This run uses the ASAP7 PDK with modified .lib files. The gates' delay, capacitance and power values were changed, so the results differ from those of the original ASAP7. The other PDK files (.lef, .gds, wire RC) are unchanged.

`src/rtl/cic_interp3_if.sv`:
```
// Sample bus of the CIC interpolator: strobe and sample in, ready, overrun
// pulse, output strobe and output sample out. dbg_state mirrors the control
// FSM state so checkers can bind to it.
//
// Handshake: a sample on Xin is taken on the rising clk edge where ND=1 and
// Rdy=1. ND=1 with Rdy=0 drops the sample and raises Ovr for one cycle after
// that edge. Vout=1 marks a cycle whose Yout was produced by the previous
// edge. Yout holds its value while Vout=0.
interface cic_interp3_if #(
  parameter int IN_W  = 17,
  parameter int OUT_W = 17
) ();
  logic                    ND;
  logic signed [IN_W-1:0]  Xin;
  logic                    Rdy;
  logic                    Ovr;
  logic                    Vout;
  logic signed [OUT_W-1:0] Yout;
  logic [1:0]              dbg_state;

  modport master (output ND, output Xin,
                  input Rdy, input Ovr, input Vout, input Yout, input dbg_state);
  modport slave  (input ND, input Xin,
                  output Rdy, output Ovr, output Vout, output Yout, output dbg_state);
endinterface

```
`src/rtl/cic_interp3.sv`:
```
// Three-stage CIC interpolator, ratio R = 2^LOG2R.
// Combs run once per accepted sample, the comb output is zero-stuffed to the
// clk rate and integrated by three pipelined integrators. All internal math
// is IW-bit two's complement with wrap; integrator wrap is cancelled by the
// combs. Yout is I3 shifted right by 2*LOG2R (unity DC gain).
// Optional build macro CIC_ROUND_EN: round-half-up before the shift instead
// of truncation. No saturation in either build.
// Yout is sliced from IW bits, so OUT_W must not exceed IN_W + 3.
module cic_interp3 #(
  parameter int IN_W  = 17,
  parameter int OUT_W = 17,
  parameter int LOG2R = 3
) (
  input  logic          clk,
  input  logic          rst,
  cic_interp3_if.slave  bus
);

  localparam int R  = 1 << LOG2R;
  localparam int SH = 2 * LOG2R;
  localparam int IW = IN_W + SH + 3;
  localparam logic [LOG2R-1:0] PH_LAST = LOG2R'(R - 1);

  typedef enum logic [1:0] {
    ST_IDLE  = 2'd0,
    ST_RUN   = 2'd1,
    ST_STALL = 2'd2
  } state_t;

  state_t            state_q, state_d;
  logic [LOG2R-1:0]  phase_q, phase_d;

  logic signed [IW-1:0] xin_ext;
  logic signed [IW-1:0] c1, c2, c3;
  logic signed [IW-1:0] d1_q, d2_q, d3_q;
  logic signed [IW-1:0] s_q, s_d;
  logic signed [IW-1:0] i1_q, i2_q, i3_q;
  logic [IW-1:0]        i3_r;
  logic signed [OUT_W-1:0] yout_q;
  logic                 vout_q;
  logic                 ovr_q;

  logic rdy;
  logic accept;
  logic active;
  logic unused_bits;

  // Comb chain is purely combinational from the delay registers.
  assign xin_ext = {{(IW-IN_W){bus.Xin[IN_W-1]}}, bus.Xin};
  assign c1      = xin_ext - d1_q;
  assign c2      = c1 - d2_q;
  assign c3      = c2 - d3_q;

  // Ready outside RUN, and in RUN only on the last phase of the window.
  assign rdy    = (state_q != ST_RUN) || (phase_q == PH_LAST);
  assign accept = bus.ND && rdy;
  assign active = (state_q == ST_RUN);

`ifdef CIC_ROUND_EN
  localparam logic [IW-1:0] RND = IW'(64'd1 << (SH - 1));
  assign i3_r = i3_q + RND;
`else
  assign i3_r = i3_q;
`endif

  assign unused_bits = ^{i3_r[IW-1:SH+OUT_W], i3_r[SH-1:0]};

  // Next-state logic: an accept opens a window of R active clocks.
  always_comb begin
    state_d = state_q;
    phase_d = phase_q;
    case (state_q)
      ST_IDLE, ST_STALL: begin
        if (accept) begin
          state_d = ST_RUN;
          phase_d = '0;
        end
      end
      ST_RUN: begin
        if (phase_q == PH_LAST) begin
          if (accept) begin
            phase_d = '0;
          end else begin
            state_d = ST_STALL;
          end
        end else begin
          phase_d = phase_q + LOG2R'(1);
        end
      end
      default: begin
        state_d = ST_IDLE;
        phase_d = '0;
      end
    endcase
  end

  // Stuff register: new comb sample on accept, zero after each active edge.
  always_comb begin
    s_d = s_q;
    if (accept) begin
      s_d = c3;
    end else if (active) begin
      s_d = '0;
    end
  end

  // Control state register.
  always_ff @(posedge clk or posedge rst) begin
    if (rst) begin
      state_q <= ST_IDLE;
      phase_q <= '0;
    end else begin
      state_q <= state_d;
      phase_q <= phase_d;
    end
  end

  // Comb delays advance only on accepted samples.
  always_ff @(posedge clk or posedge rst) begin
    if (rst) begin
      d1_q <= '0;
      d2_q <= '0;
      d3_q <= '0;
      s_q  <= '0;
    end else begin
      s_q <= s_d;
      if (accept) begin
        d1_q <= xin_ext;
        d2_q <= c1;
        d3_q <= c2;
      end
    end
  end

  // Integrators and output register run on active edges only, each stage
  // taking the pre-edge value of the one before it.
  always_ff @(posedge clk or posedge rst) begin
    if (rst) begin
      i1_q   <= '0;
      i2_q   <= '0;
      i3_q   <= '0;
      yout_q <= '0;
      vout_q <= 1'b0;
      ovr_q  <= 1'b0;
    end else begin
      vout_q <= active;
      ovr_q  <= bus.ND && !rdy;
      if (active) begin
        i1_q   <= i1_q + s_q;
        i2_q   <= i2_q + i1_q;
        i3_q   <= i3_q + i2_q;
        yout_q <= i3_r[SH+OUT_W-1:SH];
      end
    end
  end

  assign bus.Rdy       = rdy;
  assign bus.Ovr       = ovr_q;
  assign bus.Vout      = vout_q;
  assign bus.Yout      = yout_q;
  assign bus.dbg_state = state_q;

endmodule
```
`src/flat_wrapper.sv`:
```
// flat-port wrapper written by rule: the top's interface ports become plain ports
module cic_interp3_flat 
#(
  parameter int IN_W  = 17,
  parameter int OUT_W = 17,
  parameter int LOG2R = 3
)
  (clk, rst, bus_ND, bus_Xin, bus_Rdy, bus_Ovr, bus_Vout, bus_Yout, bus_dbg_state);
  cic_interp3_if #(.IN_W(IN_W), .OUT_W(OUT_W)) bus_i ();
  input  logic clk;
  input  logic rst;
  input wire logic [$bits(bus_i.ND)-1:0] bus_ND;
  input wire logic [$bits(bus_i.Xin)-1:0] bus_Xin;
  output wire logic [$bits(bus_i.Rdy)-1:0] bus_Rdy;
  output wire logic [$bits(bus_i.Ovr)-1:0] bus_Ovr;
  output wire logic [$bits(bus_i.Vout)-1:0] bus_Vout;
  output wire logic [$bits(bus_i.Yout)-1:0] bus_Yout;
  output wire logic [$bits(bus_i.dbg_state)-1:0] bus_dbg_state;
  assign bus_i.ND = bus_ND;
  assign bus_i.Xin = bus_Xin;
  assign bus_Rdy = bus_i.Rdy;
  assign bus_Ovr = bus_i.Ovr;
  assign bus_Vout = bus_i.Vout;
  assign bus_Yout = bus_i.Yout;
  assign bus_dbg_state = bus_i.dbg_state;
  cic_interp3 #(.IN_W(IN_W), .OUT_W(OUT_W), .LOG2R(LOG2R)) u_core (.clk(clk), .rst(rst), .bus(bus_i));
endmodule
```
`config.mk`:
```
export PLATFORM = asap7
export DESIGN_NAME = cic_interp3_flat
export DESIGN_NICKNAME = d
export VERILOG_FILES = /design/src/rtl/cic_interp3_if.sv /design/src/rtl/cic_interp3.sv /design/src/flat_wrapper.sv
export SDC_FILE = /design/constraint.sdc
export NUM_CORES = 1
export LEC_CHECK = 0
export BUFFER_PORTS_ARGS = -buffer_cell BUFx2_ASAP7_75t_R
export CAP_MARGIN = 20
export CORE_ASPECT_RATIO = 1.4
export CORE_MARGIN = 3
export CORE_UTILIZATION = 65
export CORNER = TC
export CTS_BUF_LIST = BUFx4_ASAP7_75t_R
export DETAILED_ROUTE_END_ITERATION = 16
export GPL_TIMING_DRIVEN = 0
export PLACE_DENSITY = 0.91
export SLEW_MARGIN = 40
export SYNTH_ARGS = -nofsm -noshare
export SYNTH_HDL_FRONTEND = slang
export SYNTH_SLANG_ARGS = --single-unit
export TC_NLDM_LIB_FILES = /design/modified/asap7sc7p5t_AO_RVT_TT_nldm_211120.lib /design/modified/asap7sc7p5t_INVBUF_RVT_TT_nldm_220122.lib /design/modified/asap7sc7p5t_OA_RVT_TT_nldm_211120.lib /design/modified/asap7sc7p5t_SIMPLE_RVT_TT_nldm_211120.lib /design/modified/asap7sc7p5t_SEQ_RVT_TT_nldm_220123.lib
export TNS_END_PERCENT = 1
```
`constraint.sdc`:
```
# times in ps, capacitances in fF
create_clock -name clk -period 650 [get_ports clk]
set_input_delay 97.5 -clock clk [delete_from_list [all_inputs] [get_ports clk]]
set_output_delay 97.5 -clock clk [all_outputs]
set_load 5 [all_outputs]
```
`asap7_excerpts/config.mk`:
```
# Excerpt of asap7/config.mk
# The design's config.mk overrides what is set with ?=.
export DONT_USE_CELLS          = *x1p*_ASAP7* *xp*_ASAP7*
export DONT_USE_CELLS          += SDF* ICG*
export PLACE_DENSITY ?= 0.60
export MIN_ROUTING_LAYER       ?= M2
export MIN_CLK_ROUTING_LAYER   ?= M4
export MAX_ROUTING_LAYER       ?= M7
```
`asap7_excerpts/tech.lef`:
```
# Excerpt of asap7/lef/asap7_tech_1x_201209.lef
LAYER M1
  TYPE ROUTING ;
  DIRECTION VERTICAL ;
  PITCH 0.036 ;
  WIDTH 0.018 ;
END M1
LAYER M2
  TYPE ROUTING ;
  DIRECTION HORIZONTAL ;
  WIDTH 0.018 ;
  PITCH 0.045 0.036 ;
END M2
LAYER M3
  TYPE ROUTING ;
  DIRECTION VERTICAL ;
  PITCH 0.036 ;
  WIDTH 0.018 ;
END M3
LAYER M4
  TYPE ROUTING ;
  DIRECTION HORIZONTAL ;
  PITCH 0.048 ;
  WIDTH 0.024 ;
END M4
LAYER M5
  TYPE ROUTING ;
  DIRECTION VERTICAL ;
  PITCH 0.048 ;
  WIDTH 0.024 ;
END M5
LAYER M6
  TYPE ROUTING ;
  DIRECTION HORIZONTAL ;
  PITCH 0.064 ;
  WIDTH 0.032 ;
END M6
LAYER M7
  TYPE ROUTING ;
  DIRECTION VERTICAL ;
  PITCH 0.064 ;
  WIDTH 0.032 ;
  TYPE ROUTING ;
  DIRECTION VERTICAL ;
END M7
# Excerpt of asap7/lef/asap7sc7p5t_28_R_1x_220121a.lef
SITE asap7sc7p5t
  CLASS CORE ;
  SIZE 0.054 BY 0.270 ;
END asap7sc7p5t
```
`asap7_excerpts/setRC.tcl`:
```
# Excerpt of asap7/setRC.tcl
# kohm/um and fF/um, for estimates until the routed wires are extracted.
set_layer_rc -layer M2 -resistance 4.62311E-02 -capacitance 1.84542E-01
set_layer_rc -layer M3 -resistance 3.63251E-02 -capacitance 1.53955E-01
set_layer_rc -layer M4 -resistance 2.03083E-02 -capacitance 1.89434E-01
set_layer_rc -layer M5 -resistance 1.93005E-02 -capacitance 1.71593E-01
set_layer_rc -layer M6 -resistance 1.18619E-02 -capacitance 1.76146E-01
set_layer_rc -layer M7 -resistance 1.25311E-02 -capacitance 1.47030E-01
set_wire_rc -signal -resistance 3.23151E-02 -capacitance 1.73323E-01
set_wire_rc -clock -resistance 5.13971E-02 -capacitance 1.44549E-01
```
`asap7_excerpts/modified/cells.lib`:
```
/* Modified .lib (not the original ASAP7 values) */
/* An excerpt, not the whole library; the values are the modified ones that the flow read. Cells:
   for some kinds of gate, the type with the most total area after synthesis (run 1). Some cells of
   the worst setup path after layout (run 1) are included. Delay tables are given for some arcs of
   that path, cut to the rows and columns near its slews and loads. Of an arc's conditions, only
   those that set its delay on the path are kept. Further tables are examples, with their first few
   index points only. All files have the units and conditions of the first. Everything else is left
   out. */
/* /design/modified/asap7sc7p5t_AO_RVT_TT_nldm_211120.lib (modified) */
library (asap7sc7p5t_AO_RVT_TT_nldm_211120) {
  delay_model : table_lookup;
  capacitive_load_unit (1,ff);
  leakage_power_unit : "1pW";
  time_unit : "1ps";
  voltage_unit : "1V";
  nom_voltage : 0.7;
  lu_table_template (delay_template_7x7_x1) {
    variable_1 : input_net_transition;
    variable_2 : total_output_net_capacitance;
  }
  cell (AO21x1_ASAP7_75t_R) {
    area : 0.08748;
    leakage_power () {
      value : 76.4398;
    }
    pin (Y) {
      direction : output;
      function : "(A1 * A2) + (B)";
    }
    pin (A1) {
      direction : input;
      capacitance : 0.478181;
      rise_capacitance : 0.478181;
      fall_capacitance : 0.470832;
    }
    pin (A2) {
      direction : input;
      capacitance : 0.490217;
      rise_capacitance : 0.490217;
      fall_capacitance : 0.489865;
    }
    pin (B) {
      direction : input;
      capacitance : 0.490834;
      rise_capacitance : 0.485479;
      fall_capacitance : 0.490834;
    }
  }
  cell (AO32x1_ASAP7_75t_R) {
    area : 0.11664;
    pin (Y) {
      direction : output;
      function : "(A1 * A2 * A3) + (B1 * B2)";
      timing () {
        related_pin : "A2";
        timing_sense : positive_unate;
        timing_type : combinational;
        when : "(A1 * A3 * B1 * !B2)";
        cell_rise (delay_template_7x7_x1) {
          index_1 ("10, 20, 40");
          index_2 ("0.72, 1.44");
          values ( \
            "14.2689, 16.5254", \
            "15.7063, 17.9601", \
            "18.1985, 20.4976" \
          );
        }
      }
    }
    pin (A1) {
      direction : input;
      capacitance : 0.432063;
      rise_capacitance : 0.428719;
      fall_capacitance : 0.432063;
    }
    pin (A2) {
      direction : input;
      capacitance : 0.35851;
      rise_capacitance : 0.35851;
      fall_capacitance : 0.355337;
    }
    pin (A3) {
      direction : input;
      capacitance : 0.400181;
      rise_capacitance : 0.400181;
      fall_capacitance : 0.396504;
    }
    pin (B1) {
      direction : input;
      capacitance : 0.381024;
      rise_capacitance : 0.381024;
      fall_capacitance : 0.381012;
    }
    pin (B2) {
      direction : input;
      capacitance : 0.344974;
      rise_capacitance : 0.344974;
      fall_capacitance : 0.340108;
    }
  }
}
/* /design/modified/asap7sc7p5t_INVBUF_RVT_TT_nldm_220122.lib (modified) */
library (asap7sc7p5t_INVBUF_RVT_TT_nldm_211120) {
  lu_table_template (delay_template_7x7_x1) {
    variable_1 : input_net_transition;
    variable_2 : total_output_net_capacitance;
  }
  cell (BUFx2_ASAP7_75t_R) {
    area : 0.0729;
    leakage_power () {
      value : 132.333;
    }
    pin (Y) {
      direction : output;
      function : "A";
      timing () {
        related_pin : "A";
        timing_sense : positive_unate;
        timing_type : combinational;
        cell_rise (delay_template_7x7_x1) {
          index_1 ("5, 10, 20, 40");
          index_2 ("1.44, 2.88, 5.76, 11.52");
          values ( \
            "13.5399, 16.1908, 20.9678, 30.1131", \
            "14.9612, 17.5564, 22.4209, 31.5118", \
            "17.5441, 20.1569, 24.9127, 34.0015", \
            "21.827, 24.5216, 29.3271, 38.4548" \
          );
        }
      }
    }
    pin (A) {
      direction : input;
      capacitance : 0.368653;
      rise_capacitance : 0.368653;
      fall_capacitance : 0.368619;
    }
  }
  cell (INVx1_ASAP7_75t_R) {
    area : 0.04374;
    leakage_power () {
      value : 34.788;
    }
    pin (Y) {
      direction : output;
      function : "!A";
      timing () {
        related_pin : "A";
        timing_sense : negative_unate;
        timing_type : combinational;
        cell_rise (delay_template_7x7_x1) {
          index_1 ("5, 10, 20, 40, 80");
          index_2 ("0.72, 1.44, 2.88, 5.76");
          values ( \
            "5.66386, 8.06982, 12.7719, 22.12", \
            "7.13348, 9.52504, 14.1966, 23.5652", \
            "9.50642, 12.5203, 17.355, 26.6151", \
            "12.8657, 16.9729, 23.1536, 32.7688", \
            "17.2887, 23.0611, 31.7674, 44.5421" \
          );
        }
      }
    }
    pin (A) {
      direction : input;
      capacitance : 0.539337;
      rise_capacitance : 0.539337;
      fall_capacitance : 0.539093;
    }
  }
}
/* /design/modified/asap7sc7p5t_OA_RVT_TT_nldm_211120.lib (modified) */
library (asap7sc7p5t_OA_RVT_TT_nldm_211120) {
  lu_table_template (delay_template_7x7_x1) {
    variable_1 : input_net_transition;
    variable_2 : total_output_net_capacitance;
  }
  cell (OA21x2_ASAP7_75t_R) {
    area : 0.10206;
    leakage_power () {
      value : 103.137;
    }
    pin (Y) {
      direction : output;
      function : "(A1 * B) + (A2 * B)";
      timing () {
        related_pin : "A2";
        timing_sense : positive_unate;
        timing_type : combinational;
        cell_fall (delay_template_7x7_x1) {
          index_1 ("20, 40");
          index_2 ("1.44, 2.88, 5.76");
          values ( \
            "26.285, 29.5057, 34.8444", \
            "31.8823, 35.1216, 40.4829" \
          );
        }
      }
    }
    pin (A1) {
      direction : input;
      capacitance : 0.587965;
      rise_capacitance : 0.579974;
      fall_capacitance : 0.587965;
    }
    pin (A2) {
      direction : input;
      capacitance : 0.619984;
      rise_capacitance : 0.618959;
      fall_capacitance : 0.619984;
    }
    pin (B) {
      direction : input;
      capacitance : 0.607013;
      rise_capacitance : 0.607013;
      fall_capacitance : 0.599018;
    }
  }
}
/* /design/modified/asap7sc7p5t_SIMPLE_RVT_TT_nldm_211120.lib (modified) */
library (asap7sc7p5t_SIMPLE_RVT_TT_nldm_211120) {
  lu_table_template (delay_template_7x7_x1) {
    variable_1 : input_net_transition;
    variable_2 : total_output_net_capacitance;
  }
  power_lut_template (power_template_7x7_x1) {
    variable_1 : input_transition_time;
    variable_2 : total_output_net_capacitance;
  }
  cell (AND2x2_ASAP7_75t_R) {
    area : 0.08748;
    leakage_power () {
      value : 116.833;
    }
    pin (Y) {
      direction : output;
      function : "(A * B)";
      timing () {
        related_pin : "A";
        timing_sense : positive_unate;
        timing_type : combinational;
        cell_rise (delay_template_7x7_x1) {
          index_1 ("5, 10, 20");
          index_2 ("1.44, 2.88");
          values ( \
            "13.9313, 16.5003", \
            "14.7997, 17.3609", \
            "16.4548, 19.0116" \
          );
        }
      }
    }
    pin (A) {
      direction : input;
      capacitance : 0.502659;
      rise_capacitance : 0.502659;
      fall_capacitance : 0.488907;
    }
    pin (B) {
      direction : input;
      capacitance : 0.547375;
      rise_capacitance : 0.547066;
      fall_capacitance : 0.547375;
    }
  }
  cell (FAx1_ASAP7_75t_R) {
    area : 0.20412;
    pin (CON) {
      direction : output;
      function : "(!A * !B) + (!A * !CI) + (!B * !CI)";
    }
    pin (SN) {
      direction : output;
      function : "(A * B * !CI) + (A * !B * CI) + (!A * B * CI) + (!A * !B * !CI)";
      timing () {
        related_pin : "CI";
        timing_sense : positive_unate;
        timing_type : combinational;
        when : "(A * !B)";
        cell_rise (delay_template_7x7_x1) {
          index_1 ("5, 10, 20, 40");
          index_2 ("0.72, 1.44");
          values ( \
            "25.1036, 34.4701", \
            "26.1997, 35.5447", \
            "28.2728, 37.8206", \
            "32.1614, 42.2172" \
          );
        }
      }
      timing () {
        related_pin : "CI";
        timing_sense : non_unate;
        timing_type : combinational;
        cell_rise (delay_template_7x7_x1) {
          index_1 ("5, 10, 20");
          index_2 ("0.72, 1.44");
          values ( \
            "25.1036, 34.4701", \
            "26.1997, 35.5447", \
            "28.2728, 37.8206" \
          );
        }
      }
    }
    pin (A) {
      direction : input;
      capacitance : 1.2606;
      rise_capacitance : 1.25807;
      fall_capacitance : 1.2606;
    }
    pin (B) {
      direction : input;
      capacitance : 1.37773;
      rise_capacitance : 1.37714;
      fall_capacitance : 1.37773;
    }
    pin (CI) {
      direction : input;
      capacitance : 1.03118;
      rise_capacitance : 1.02969;
      fall_capacitance : 1.03118;
    }
  }
  cell (MAJx2_ASAP7_75t_R) {
    area : 0.13122;
    leakage_power () {
      value : 194.675;
    }
    pin (Y) {
      direction : output;
      function : "(A * B) + (A * C) + (B * C)";
    }
    pin (A) {
      direction : input;
      capacitance : 0.412356;
      rise_capacitance : 0.412105;
      fall_capacitance : 0.412356;
    }
    pin (B) {
      direction : input;
      capacitance : 0.77812;
      rise_capacitance : 0.771951;
      fall_capacitance : 0.77812;
    }
    pin (C) {
      direction : input;
      capacitance : 0.661717;
      rise_capacitance : 0.661717;
      fall_capacitance : 0.661143;
    }
  }
  cell (NAND2x1_ASAP7_75t_R) {
    area : 0.08748;
    leakage_power () {
      value : 64.7772;
    }
    pin (Y) {
      direction : output;
      function : "(!A) + (!B)";
      timing () {
        related_pin : "A";
        timing_sense : negative_unate;
        timing_type : combinational;
        cell_rise (delay_template_7x7_x1) {
          index_1 ("5, 10, 20");
          index_2 ("0.72, 1.44, 2.88");
          values ( \
            "9.33939, 12.0072, 17.2105", \
            "10.8833, 13.6386, 18.8246", \
            "14.1756, 16.879, 22.1293" \
          );
        }
      }
      internal_power () {
        related_pin : "B";
        rise_power (power_template_7x7_x1) {
          index_1 ("5, 10, 20");
          index_2 ("0.72, 1.44, 2.88");
          values ( \
            "0.219101, 0.227817, 0.234876", \
            "0.210482, 0.21731, 0.225209", \
            "0.201955, 0.20715, 0.215021" \
          );
        }
      }
    }
    pin (A) {
      direction : input;
      capacitance : 1.00008;
      rise_capacitance : 1.00008;
      fall_capacitance : 0.963511;
    }
    pin (B) {
      direction : input;
      capacitance : 1.00023;
      rise_capacitance : 0.998731;
      fall_capacitance : 1.00023;
    }
  }
  cell (NOR2x1_ASAP7_75t_R) {
    area : 0.08748;
    leakage_power () {
      value : 64.009;
    }
    pin (Y) {
      direction : output;
      function : "(!A * !B)";
      timing () {
        related_pin : "A";
        timing_sense : negative_unate;
        timing_type : combinational;
        cell_fall (delay_template_7x7_x1) {
          index_1 ("10, 20, 40");
          index_2 ("0.72, 1.44, 2.88");
          values ( \
            "8.6979, 10.7479, 14.7034", \
            "11.3386, 13.6342, 17.6767", \
            "15.0306, 18.2516, 23.2939" \
          );
        }
      }
    }
    pin (A) {
      direction : input;
      capacitance : 1.04141;
      rise_capacitance : 1.00229;
      fall_capacitance : 1.04141;
    }
    pin (B) {
      direction : input;
      capacitance : 1.05787;
      rise_capacitance : 1.05787;
      fall_capacitance : 1.0553;
    }
  }
  cell (OR2x2_ASAP7_75t_R) {
    area : 0.08748;
    leakage_power () {
      value : 159.197;
    }
    pin (Y) {
      direction : output;
      function : "(A) + (B)";
      timing () {
        related_pin : "B";
        timing_sense : positive_unate;
        timing_type : combinational;
        cell_fall (delay_template_7x7_x1) {
          index_1 ("20, 40");
          index_2 ("1.44, 2.88, 5.76");
          values ( \
            "24.3163, 27.364, 32.4363", \
            "29.6068, 32.7003, 37.7984" \
          );
        }
      }
    }
    pin (A) {
      direction : input;
      capacitance : 0.405374;
      rise_capacitance : 0.396366;
      fall_capacitance : 0.405374;
    }
    pin (B) {
      direction : input;
      capacitance : 0.416611;
      rise_capacitance : 0.416611;
      fall_capacitance : 0.415647;
    }
  }
  cell (TIEHIx1_ASAP7_75t_R) {
    area : 0.04374;
    leakage_power () {
      value : 1.10481;
    }
    pin (H) {
      direction : output;
      function : "1";
    }
  }
  cell (XNOR2x2_ASAP7_75t_R) {
    area : 0.16038;
    leakage_power () {
      value : 293.306;
    }
    pin (Y) {
      direction : output;
      function : "(A * B) + (!A * !B)";
      timing () {
        related_pin : "A";
        timing_sense : positive_unate;
        timing_type : combinational;
        when : "B";
        cell_rise (delay_template_7x7_x1) {
          index_1 ("5, 10");
          index_2 ("1.44, 2.88");
          values ( \
            "13.6299, 15.9301", \
            "14.3485, 16.6485" \
          );
        }
      }
      internal_power () {
        related_pin : "B";
        when : "!A";
        rise_power (power_template_7x7_x1) {
          index_1 ("5, 10, 20");
          index_2 ("1.44, 2.88");
          values ( \
            "0.842269, 0.85575", \
            "0.835459, 0.848381", \
            "0.825431, 0.838354" \
          );
        }
      }
    }
    pin (A) {
      direction : input;
      capacitance : 1.03101;
      rise_capacitance : 1.0265;
      fall_capacitance : 1.03101;
    }
    pin (B) {
      direction : input;
      capacitance : 0.996769;
      rise_capacitance : 0.996769;
      fall_capacitance : 0.885916;
    }
  }
}
/* /design/modified/asap7sc7p5t_SEQ_RVT_TT_nldm_220123.lib (modified) */
library (asap7sc7p5t_SEQ_RVT_TT_nldm_220123) {
  lu_table_template (delay_template_7x7) {
    variable_1 : input_net_transition;
    variable_2 : total_output_net_capacitance;
  }
  power_lut_template (passive_power_template_7x1) {
    variable_1 : input_transition_time;
  }
  cell (DFFASRHQNx1_ASAP7_75t_R) {
    area : 0.37908;
    leakage_power () {
      value : 219.302;
    }
    pin (QN) {
      direction : output;
      function : "IQN";
      timing () {
        related_pin : "CLK";
        timing_sense : non_unate;
        timing_type : rising_edge;
        cell_rise (delay_template_7x7) {
          index_1 ("5, 10, 20");
          index_2 ("0.72, 1.44, 2.88");
          values ( \
            "33.3359, 36.7072, 42.251", \
            "34.457, 37.8271, 43.3748", \
            "36.638, 40.0194, 45.561" \
          );
        }
      }
    }
    pin (CLK) {
      direction : input;
      capacitance : 0.430496;
      rise_capacitance : 0.430496;
      fall_capacitance : 0.428819;
      internal_power () {
        when : "(!D * !RESETN * !SETN * !QN)";
        rise_power (passive_power_template_7x1) {
          index_1 ("5, 10, 20");
          values ( \
            "0.242983, 0.240338, 0.235897" \
          );
        }
      }
    }
    pin (D) {
      direction : input;
      capacitance : 0.522361;
      rise_capacitance : 0.522361;
      fall_capacitance : 0.519642;
    }
    pin (RESETN) {
      direction : input;
      capacitance : 0.688005;
      rise_capacitance : 0.688005;
      fall_capacitance : 0.685711;
    }
    pin (SETN) {
      direction : input;
      capacitance : 1.00389;
      rise_capacitance : 1.00183;
      fall_capacitance : 1.00389;
    }
    ff (IQN,IQNN) {
      clear : "!SETN";
      clocked_on : "CLK";
      next_state : "!D";
      preset : "!RESETN";
    }
  }
}
```
Results with the modified .lib:
# After elaboration in Yosys (flattened, before gate mapping)
# Cells that the tools add are included.
dict set report classes {
  addsub 7
  n_eq_ne 7
  mux 9
  n_reduce_logical 8
}
# op count
set op_table {}
lappend op_table {{26-bit adder} 3}
lappend op_table {{26-bit two-way mux} 2}
lappend op_table {{26-bit subtractor} 2}
lappend op_table {{17-bit by 17-bit subtractor with 18-bit output} 1}
lappend op_table {{2-bit two-way mux} 3}
lappend op_table {{3-bit two-way mux} 2}
lappend op_table {{3-bit one-hot mux with 2 select lines} 1}
lappend op_table {{2-bit by 1-bit != test with 1-bit output (second input constant)} 2}
lappend op_table {{2-bit != test (second input constant)} 2}
lappend op_table {{2-bit one-hot mux with 2 select lines} 1}
lappend op_table {{3-bit by 1-bit adder with 3-bit output (second input constant)} 1}
lappend op_table {{3-bit == test (second input constant)} 1}
lappend op_table {{3-bit AND reduction} 1}
lappend op_table {{2-bit by 1-bit == test with 1-bit output (second input constant)} 1}
lappend op_table {{2-bit == test (second input constant)} 1}
lappend op_table {{1-bit logical AND} 2}
lappend op_table {{2-bit logical NOT} 1}
lappend op_table {{2-bit nonzero test} 1}
lappend op_table {{2-bit OR reduction} 1}
lappend op_table {{1-bit logical NOT} 1}
lappend op_table {{1-bit logical OR} 1}
dict set report word_totals {
  reg_bits 197
  in_bits 20
  out_inout_bits 22
  word_cells 43
}

# Depth between registers and ports, before layout
# Gate-level depths: netlist (run 1).
dict set report depth {
  depth_word 6
  mapped_depth 25
  ltp_nobuf 22
}

# Least setup slack after synthesis (run 1)
# OpenSTA, ideal clock, no wires.
dict set report synth_path {
  path_kind {input port to flip-flop}
  from {input bus_Xin[0]}
  to {register u_core.s_q[18]}
  setup_time_ps 4.8
  arrival_time_ps 571.3
  setup_slack_ps 73.9
  path_stages 24
  path_buffers 2
  cell_sequence {NOR2x1 FAx1 INVx1 FAx1 INVx1 FAx1 OR2x2 OA31x2 OA221x2 OA211x2 AOI211x1 AOI211x1 OR3x1 MAJx2 MAJx2 INVx1 FAx1 BUFx2 NOR2x1 OR3x1 OA21x2 FAx1 AO32x1 BUFx2}
}
dict set report synth_via {
  elab_chain_len 4
}
# element line
set synth_rtl {}
lappend synth_rtl {{start: declaration} flat_wrapper.sv:13} ;# input wire logic [$bits(bus_i.Xin)-1:0] bus_Xin;
lappend synth_rtl {{17-bit by 17-bit subtractor with 18-bit output} cic_interp3.sv:50} ;# assign c1 = xin_ext - d1_q;
lappend synth_rtl {{named net u_core.c1[1]} cic_interp3.sv:34} ;# logic signed [IW-1:0] c1, c2, c3;
lappend synth_rtl {{26-bit subtractor} cic_interp3.sv:51} ;# assign c2 = c1 - d2_q;
lappend synth_rtl {{named net u_core.c2[17]} cic_interp3.sv:34}
lappend synth_rtl {{26-bit subtractor} cic_interp3.sv:52} ;# assign c3 = c2 - d3_q;
lappend synth_rtl {{26-bit two-way mux} cic_interp3.sv:100} ;# if (accept) begin
lappend synth_rtl {{end signal: assignment} cic_interp3.sv:124} ;# s_q <= '0;
lappend synth_rtl {{end signal: assignment} cic_interp3.sv:126} ;# s_q <= s_d;
lappend synth_rtl {{end: declaration} cic_interp3.sv:36} ;# logic signed [IW-1:0] s_q, s_d;
# The timed path passes the listed nets, and every way through them passes these cells.
# A chain may end at the register's enable or synchronous reset.

# Worst setup path after layout (run 1)
# Same ends and word-level chain as after synthesis.

# Use of the excerpt's cells after synthesis (run 1)
# cell count area_um2
set synth_cell_usage {}
lappend synth_cell_usage {DFFASRHQNx1 170 64.444}
lappend synth_cell_usage {XNOR2x2 120 19.246}
lappend synth_cell_usage {NAND2x1 120 10.498}
lappend synth_cell_usage {OA21x2 100 10.206}
lappend synth_cell_usage {BUFx2 135 9.842}
lappend synth_cell_usage {MAJx2 66 8.661}
lappend synth_cell_usage {AND2x2 98 8.573}
lappend synth_cell_usage {AO21x1 75 6.561}
lappend synth_cell_usage {OR2x2 72 6.299}
lappend synth_cell_usage {INVx1 114 4.986}
lappend synth_cell_usage {FAx1 21 4.287}
lappend synth_cell_usage {NOR2x1 41 3.587}
lappend synth_cell_usage {AO32x1 16 1.866}
lappend synth_cell_usage {TIEHIx1 1 0.044}
lappend synth_cell_usage {{types not in the excerpt (33)} 396 51.963}
lappend synth_cell_usage {total 1545 211.060}

# Cell delays on the worst setup path of the routed design (run 1)
# Loads are pin plus wire capacitance. Wire resistance can move a delay away from a plain table lookup.
dict set report layout_launch {
  path_kind {input port to flip-flop}
  input_arrival_ps 97.5
}
# cell pins edge_in_out wire_delay_in_ps input_transition_ps fanout load_cap_fF cell_delay_ps
set layout_path_arcs {}
lappend layout_path_arcs {BUFx2 {A to Y} {rise to rise} 0.0 0.1 4 3.72 16.0}
lappend layout_path_arcs {NOR2x1 {A to Y} {rise to fall} 0.6 16.6 1 1.31 12.2}
lappend layout_path_arcs {FAx1 {CI to CON} {fall to rise} 0.2 13.0 2 1.89 22.1}
lappend layout_path_arcs {FAx1 {CON to SN} {rise to fall} 0.0 37.6 2 1.21 15.3}
lappend layout_path_arcs {INVx1 {A to Y} {fall to rise} 0.1 29.7 1 1.57 15.1}
lappend layout_path_arcs {FAx1 {B to CON} {rise to fall} 0.1 17.7 1 0.72 14.4}
lappend layout_path_arcs {INVx1 {A to Y} {fall to rise} 0.1 17.0 1 1.13 10.4}
lappend layout_path_arcs {FAx1 {CI to CON} {rise to fall} 0.1 12.1 3 2.61 20.1}
lappend layout_path_arcs {OR2x2 {B to Y} {fall to fall} 0.1 33.0 1 0.56 25.9}
lappend layout_path_arcs {OA31x2 {B1 to Y} {fall to fall} 0.0 7.8 2 2.10 27.2}
lappend layout_path_arcs {OA221x2 {B2 to Y} {fall to fall} 0.3 14.9 2 1.46 32.3}
lappend layout_path_arcs {OA211x2 {A1 to Y} {fall to fall} 0.1 12.7 6 4.77 38.5}
lappend layout_path_arcs {{(+2 left out)} - - - - - - -}
lappend layout_path_arcs {OR3x1 {B to Y} {fall to fall} 0.2 20.7 1 0.96 28.7}
lappend layout_path_arcs {MAJx2 {C to Y} {fall to fall} 0.1 12.1 1 0.79 20.2}
lappend layout_path_arcs {MAJx2 {C to Y} {fall to fall} 0.1 7.3 1 0.59 18.8}
lappend layout_path_arcs {INVx1 {A to Y} {fall to rise} 0.0 7.7 1 1.10 7.7}
lappend layout_path_arcs {FAx1 {CI to SN} {rise to rise} 0.1 10.2 1 0.40 22.1}
lappend layout_path_arcs {BUFx2 {A to Y} {rise to rise} 0.0 21.2 7 5.43 24.4}
lappend layout_path_arcs {NOR2x1 {A to Y} {rise to fall} 0.3 22.5 1 0.68 11.7}
lappend layout_path_arcs {OR3x1 {C to Y} {fall to fall} 0.1 10.9 3 2.50 32.9}
lappend layout_path_arcs {OA21x2 {A2 to Y} {fall to fall} 0.3 21.8 1 1.14 26.1}
lappend layout_path_arcs {FAx1 {CI to SN} {fall to rise} 0.1 9.5 1 0.73 26.2}
lappend layout_path_arcs {AO32x1 {A2 to Y} {rise to rise} 0.1 27.9 1 0.41 15.7}
lappend layout_path_arcs {BUFx2 {A to Y} {rise to rise} 0.0 6.8 1 0.59 12.5}
dict set report layout_capture {
  arrival_time_ps 624.4
  required_ps 694.3
  setup_slack_ps 69.9
}

Results with the modified .lib:
==> results by group, run 1 <==
Place
  – Input/output buffers: 35
  – Cells after DPL: 1,909
  – Gpl congestion: 0.569
  – HPWL Detailed: roughly 3.0 mm

Die
  – Initial Utilization: 66.0%
  – Die W: about 21 um
  – # IOs: 42
  – Core area: around 320 um^2
  – Die height: 27.3 um
  – Full die area: ~580 um^2
  – # rows: 78

Routing
  – DRC viols: 0
  – DRT antenna net count: 0
  – Via count: around 14,000
  – DRT Pass-1 Iters: 4
  – Initial drt markers: 326
  – Via density: between 7 and 8
  – Routed WL: 3.74 mm
  – Drt wl/cell: 1.93 um

Worst hold path
  – Min-delay worst type: reg2reg

Clocking
  – CTS Buffer Depth: 2
  – CTS Hold Bufs: 0
  – CTS tree: done
  – CTS sink count: 170
  – TritonCTS Buffers: 17
  – CTS HTree Levels: 4
  – Clk Latency, worst-skew pair: 58 ps
  – CTS Root Cell: BUFx4
  – Setup Fix Bufs, Post-CTS: 0
  – CTS clk-pin slew, worst paths: 21 ps
  – Post_cts resized: 0

Global routing
  – Largest net degree at the start of global routing: 44
  – Vias in the first global route: around 13,000
  – Total GRT Usage: around 7.7%
  – Gr ovfl total: 0
  – First-pass GRT wire length: 6.09 mm

Timing
  – Crit share post-route: 89.2%
  – Max-slew violation count: 0
  – Slew @ Worst Pin: 81.4 ps
  – Minimum clock period: 580 ps
  – Slew margin rel.: 74.6%
  – Unrepaired setup endpoints after global routing: no
  – Highest clock rate: roughly 1700 MHz
  – Final setup viols: 0
  – Clk_skew: ~4.7 ps
  – Setup TNS: 0 ps
  – Hold Fails Final Rpt: 0

Critical path
  – Critical Path RT: 694 ps
  – Critical Path AT: 624 ps
  – CP peak stage delay: about 39 ps
  – Buf/Inv on CP: 6
  – CP most frequent cell: FAx1
  – Top delay family on crit path: compound AO/OA/AOI/OAI gates
  – Critical path fanouts, max: 7
  – Slowest CP cell: OA211x2
  – Critical path startpoint category: input port
  – WS Path Type: in2reg
  – Crit end category: flop

Synthesis
  – Cell area after synthesis: 211 um^2
  – Synth warnings: 1
  – Largest area contributor in the netlist: DFFASRHQNx1
  – Post-synthesis async set-or-reset flop share: 100%
  – Post-synth top area share: 30.5%
  – Sequential element share of the synthesized area: 30.5%
  – Top cells by area, synth: DFFASRHQNx1, XNOR2x2, NAND2x1
  – Synth Flop Type: DFFASRHQNx1
  – Cell variety after synth: 47
  – Cells after synthesis: 1,545
  – FF+latch count, synth: 170
  – Syn_area_per_cell: about 0.14 um^2

Final layout
  – Final std cells w/o fill: 1,941
  – Syn-to-layout area delta: 9.03%
  – Share of layout cells above drive strength 1: a little under half
  – Final nets: between 1,500 and 2,000
  – N_diodes: 0
  – Fill cells: between 1,500 and 2,000

Outcome
  – Outcome: finished, final reports clean

Flow run
  – MaxCap Viol Count: 0
## per-layer routing
metal	GRT usage, %	part of all wire [%]	routed length [um]
M3	19.4	60	2250
M6	0	0.027	1
M4	1.58	6.7	252
M2	14.0	31	1170
M7	0	0	0
M5	1.72	1.8	67
## cells in the final DEF, fill, tap and decap left out, types with 45 or more instances in the layout
cell	n
AND3x1	45
AND2x2	98
DFFASRHQNx1	170
XNOR2x2	120
INVx1	113
OR2x2	72
NAND2x1	120
OA21x2	100
MAJx2	66
XOR2x2	65
AO21x1	75
TIEHIx1	170
BUFx2	170
## flip-flops by register name (all words and copies together) (netlist names)
register              cells
u_core.bus.Ovr            1
u_core.bus.Vout           1
u_core.bus.Yout          17
u_core.bus.dbg_state      2
u_core.d1_q              17
u_core.d2_q              18
u_core.d3_q              19
u_core.i1_q              23
u_core.i2_q              23
u_core.i3_q              23
u_core.phase_q            3
u_core.s_q               23
## cells in the mapped netlist (4+ instances only)
library cell  count
XOR2x2           65
AO22x1           20
INVx1           114
BUFx3             6
XNOR2x2         120
NOR3x1            4
OR5x1             6
OA22x2            9
FAx1             21
OA31x2            7
AO221x1          25
AOI211x1         13
BUFx2           135
DFFASRHQNx1     170
AOI221x1          5
AND2x2           98
OR4x1            11
AOI21x1          21
OAI22x1           8
NOR2x1           41
NAND2x1         120
OA21x2          100
AO222x2           5
OR3x1            42
OR2x2            72
OAI21x1          18
AO211x2           5
OA211x2          38
AO21x1           75
NAND3x1           8
AND4x1           14
MAJx2            66
AND3x1           45
AO31x2            5
AO32x1           16
## final timing paths
check,startpoint,to,slack (ps),depth (start not counted)
min reg2reg,u_core.s_q[22]$_DFFE_PP0P_,u_core.s_q[22]$_DFFE_PP0P_,43,1
max,bus_Xin[0],u_core.s_q[18]$_DFFE_PP0P_,70,25
max reg2reg,u_core.d1_q[0]$_DFFE_PP0P_,u_core.s_q[18]$_DFFE_PP0P_,78,23
max in group asynchronous,rst,u_core.i3_q[22]$_DFFE_PP0P_,505,4
min,u_core.s_q[22]$_DFFE_PP0P_,u_core.s_q[22]$_DFFE_PP0P_,43,1
min in group asynchronous,rst,u_core.d1_q[1]$_DFFE_PP0P_,49,2
## layout make-up
class	count	area [um^2]	area share [%]
Sequential cell	170	64.4	28.0
Buffer	144	10.8	4.68
Multi-Input combinational cell	1116	131	56.8
Inverter	114	5.03	2.19
Clock buffer	17	1.74	0.754
Timing Repair Buffer	39	3.83	1.67
Tie cell	170	7.44	3.23
Clock inverter	15	1.50	0.653
Tap cell	156	4.55	1.98
## cell families (layout without fill, tap and decap cells)
family                   after synthesis  after routing  synth area share (%)
flip-flops                           170            170                  30.5
AO/OA/AOI/OAI                        375            375                  21.5
buffers and inverters                258            329                  7.47
XOR/XNOR                             186            186                  14.1
AND/OR/NAND/NOR                      468            468                  20.2
adder cells (fa/ha/maj)               87             87                  6.13
other                                  1            170                0.0207
## metrics by stage
| stage | hold slack (ps) | cell area [um^2] | utilization, % | setup WS (ps) |
|---|---|---|---|---|
| final | 42.9 | 230 | 72.0 | 69.9 |
| after global routing | 44.2 | 230 | 72.0 | 50.3 |
| after CTS | 43.1 | 230 | 72.0 | 72.2 |
| after detailed placement | 43.3 | 227 | 71.0 | 14.8 |
| after global placement | 43.0 | 226 | 70.6 | 24.8 |
| after floorplan | 39.5 | 218 | - | 73.9 |
Power of run 1 is left out: the tool's default activity adds up to more than one toggle a clock period on the data nets, which glitch-free logic cannot reach.
==> run 2, diff against run 1 <==
Settings changed: CORE_MARGIN 3 to default.
Results with the modified .lib:
==> results by group, run 2 (synthesized netlist as in run 1, its figures left out) <==
Critical path
  – Slowest CP cell: OA211x2
  – Critical Path AT: 620 ps (-4 ps)
  – CP most frequent cell: FAx1
  – WS Path Type: in2reg
  – Critical path startpoint category: input port
  – CP peak stage delay: 38 ps (about the same)
  – Buf/Inv on CP: 6 (unchanged)
  – Top delay family on crit path: compound AO/OA/AOI/OAI gates
  – Reg-to-reg setup timing slack: 80 ps (+2 ps)
  – Critical Path RT: 694 ps (about the same)
  – FF-to-FF End: u_core.s_q[18]$_DFFE_PP0P_
  – RR Startpoint: u_core.d1_q[0]$_DFFE_PP0P_
  – Critical path fanouts, max: 7 (unchanged)
  – Reg2reg path depth: 25 (+8.7%)
  – Crit end category: flop

Routing
  – Initial drt markers: 318 (-2.5%)
  – Routed WL: 3.70 mm (-1.1%)
  – DRT antenna net count: 0 (unchanged)
  – DRT Pass-1 Iters: 4 (unchanged)
  – Via count: 14,100 (+0.55%)
  – Via density: 7.29 (+0.60%)
  – Drt wl/cell: 1.91 um (-1.0%)
  – DRC viols: 0 (unchanged)

Flow run
  – MaxCap Viol Count: 0 (unchanged)

Worst hold path
  – Hold_sp: u_core.s_q[22]$_DFFE_PP0P_
  – Worst Hold Path Cells: 1 (unchanged)
  – Hold path endpoint: u_core.s_q[22]$_DFFE_PP0P_
  – Min-delay worst type: reg2reg

Global routing
  – First-pass GRT wire length: 6.08 mm (-0.12%)
  – Largest net degree at the start of global routing: 48 (+9.1%)
  – Vias in the first global route: 13,300 (+0.86%)
  – Total GRT Usage: 11.3% (+3.6 points)
  – Gr ovfl total: 0 (unchanged)

Place
  – Input/output buffers: 35 (unchanged)
  – Gpl congestion: 0.565 (-0.56%)
  – HPWL Detailed: 2.91 mm (-2.1%)
  – Area after DPL: 227 um^2 (-0.14%)

Die
  – Full die area: 402 um^2 (-31%)
  – Die W: 17.2 um (-19%)
  – # IOs: 42 (unchanged)
  – # rows: 78 (unchanged)
  – Initial Utilization: 66.0% (unchanged)
  – Die height: 23.3 um (-15%)
  – Core area: 320 um^2 (unchanged)

Timing
  – Max-slew violation count: 0 (unchanged)
  – Hold Fails Final Rpt: 0 (unchanged)
  – Unrepaired setup endpoints after global routing: no
  – Crit share post-route: 88.6% (-0.63 points)
  – Minimum clock period: 576 ps (-4.06 ps)
  – Setup TNS: 0 ps (unchanged)
  – Final setup viols: 0 (unchanged)
  – Slew @ Worst Pin: 88.1 ps (+6.68 ps)
  – Clk_skew: 4.89 ps (+0.149 ps)
  – Highest clock rate: 1740 MHz (+0.71%)
  – Slew margin rel.: 72.5% (-2.1 points)

Clocking
  – Setup Fix Bufs, Post-CTS: 0 (unchanged)
  – CTS tree: done
  – CTS Hold Bufs: 0 (unchanged)
  – CTS sink count: 170 (unchanged)
  – Post_cts resized: 0 (unchanged)
  – CTS HTree Levels: 4 (unchanged)
  – CTS clk-pin slew, worst paths: 19 ps (-2 ps)
  – CTS Root Cell: BUFx4
  – Clk Latency, worst-skew pair: 59 ps (about the same)
  – TritonCTS Buffers: 17 (unchanged)
  – CTS Buffer Depth: 2 (unchanged)

Final layout
  – Design Area, Final: 230 um^2 (-0.24%)
  – Syn-to-layout area delta: 8.77%
  – Final nets: 1,812 (-0.055%)
  – Fill cells: 1,487 (-5.8%)
  – Share of layout cells above drive strength 1: 45.6% (about the same)
  – N_diodes: 0 (unchanged)
  – Most frequent cells in the layout: BUFx2, DFFASRHQNx1, TIEHIx1, NAND2x1, XNOR2x2

Outcome
  – Outcome: finished, final reports clean
run 2: cell count changes in the layout (fill, tap and decap cells not counted), sizes merged:
cell     previous run  this run
INV               128       126
CKINVDC             1         0
BUF               200       202
run 2: how the worst max path moves through the flow:
stage	start	to	slack (ps)	cells past startpoint
3_3_place_gp	bus_Xin[0]	u_core.s_q[18]$_DFFE_PP0P_	25	25
4_1_cts	bus_Xin[0]	u_core.s_q[18]$_DFFE_PP0P_	79	25
6_report	bus_Xin[0]	u_core.s_q[18]$_DFFE_PP0P_	74	25
2_1_floorplan	bus_Xin[0]	u_core.s_q[18]$_DFFE_PP0P_	74	24
5_1_grt	u_core.d1_q[0]$_DFFE_PP0P_	u_core.s_q[18]$_DFFE_PP0P_	53	23
3_5_place_dp	bus_Xin[0]	u_core.s_q[18]$_DFFE_PP0P_	21	25
run 2: metrics by stage:
stage               hold WS (ps)  std cells  utilization [%]  setup WS [ps]
floorplan                   39.5       1714                -           73.9
global placement            42.9       1905             70.6           25.0
detailed placement          42.6       1908             70.9           20.9
CTS                         42.2       1940             71.8           79.4
global route                43.6       1940             71.8           52.5
finish                      42.1       1940             71.8           74.0
run 2: layout make-up:
type | instances | area (um^2) | share of cell area, %
Inverter | 114 | 5.03 | 2.19
Multi-Input combinational cell | 1116 | 131 | 57.0
Clock buffer | 20 | 2.04 | 0.889
Sequential cell | 170 | 64.4 | 28.1
Tap cell | 156 | 4.55 | 1.98
Timing Repair Buffer | 38 | 3.51 | 1.53
Clock inverter | 12 | 0.962 | 0.419
Buffer | 144 | 10.8 | 4.69
Tie cell | 170 | 7.44 | 3.24
run 2: per-layer routing:
layer  global-route usage [%]  wire length, um  up-vias
M5                       2.19               60        2
M2                       20.8             1140     7975
M6                          0                0        0
M3                       28.8             2260      640
M7                          0                0        -
M1                          -                -     5467
M4                       2.06              240       65
Power of run 2 is left out for the same reason.
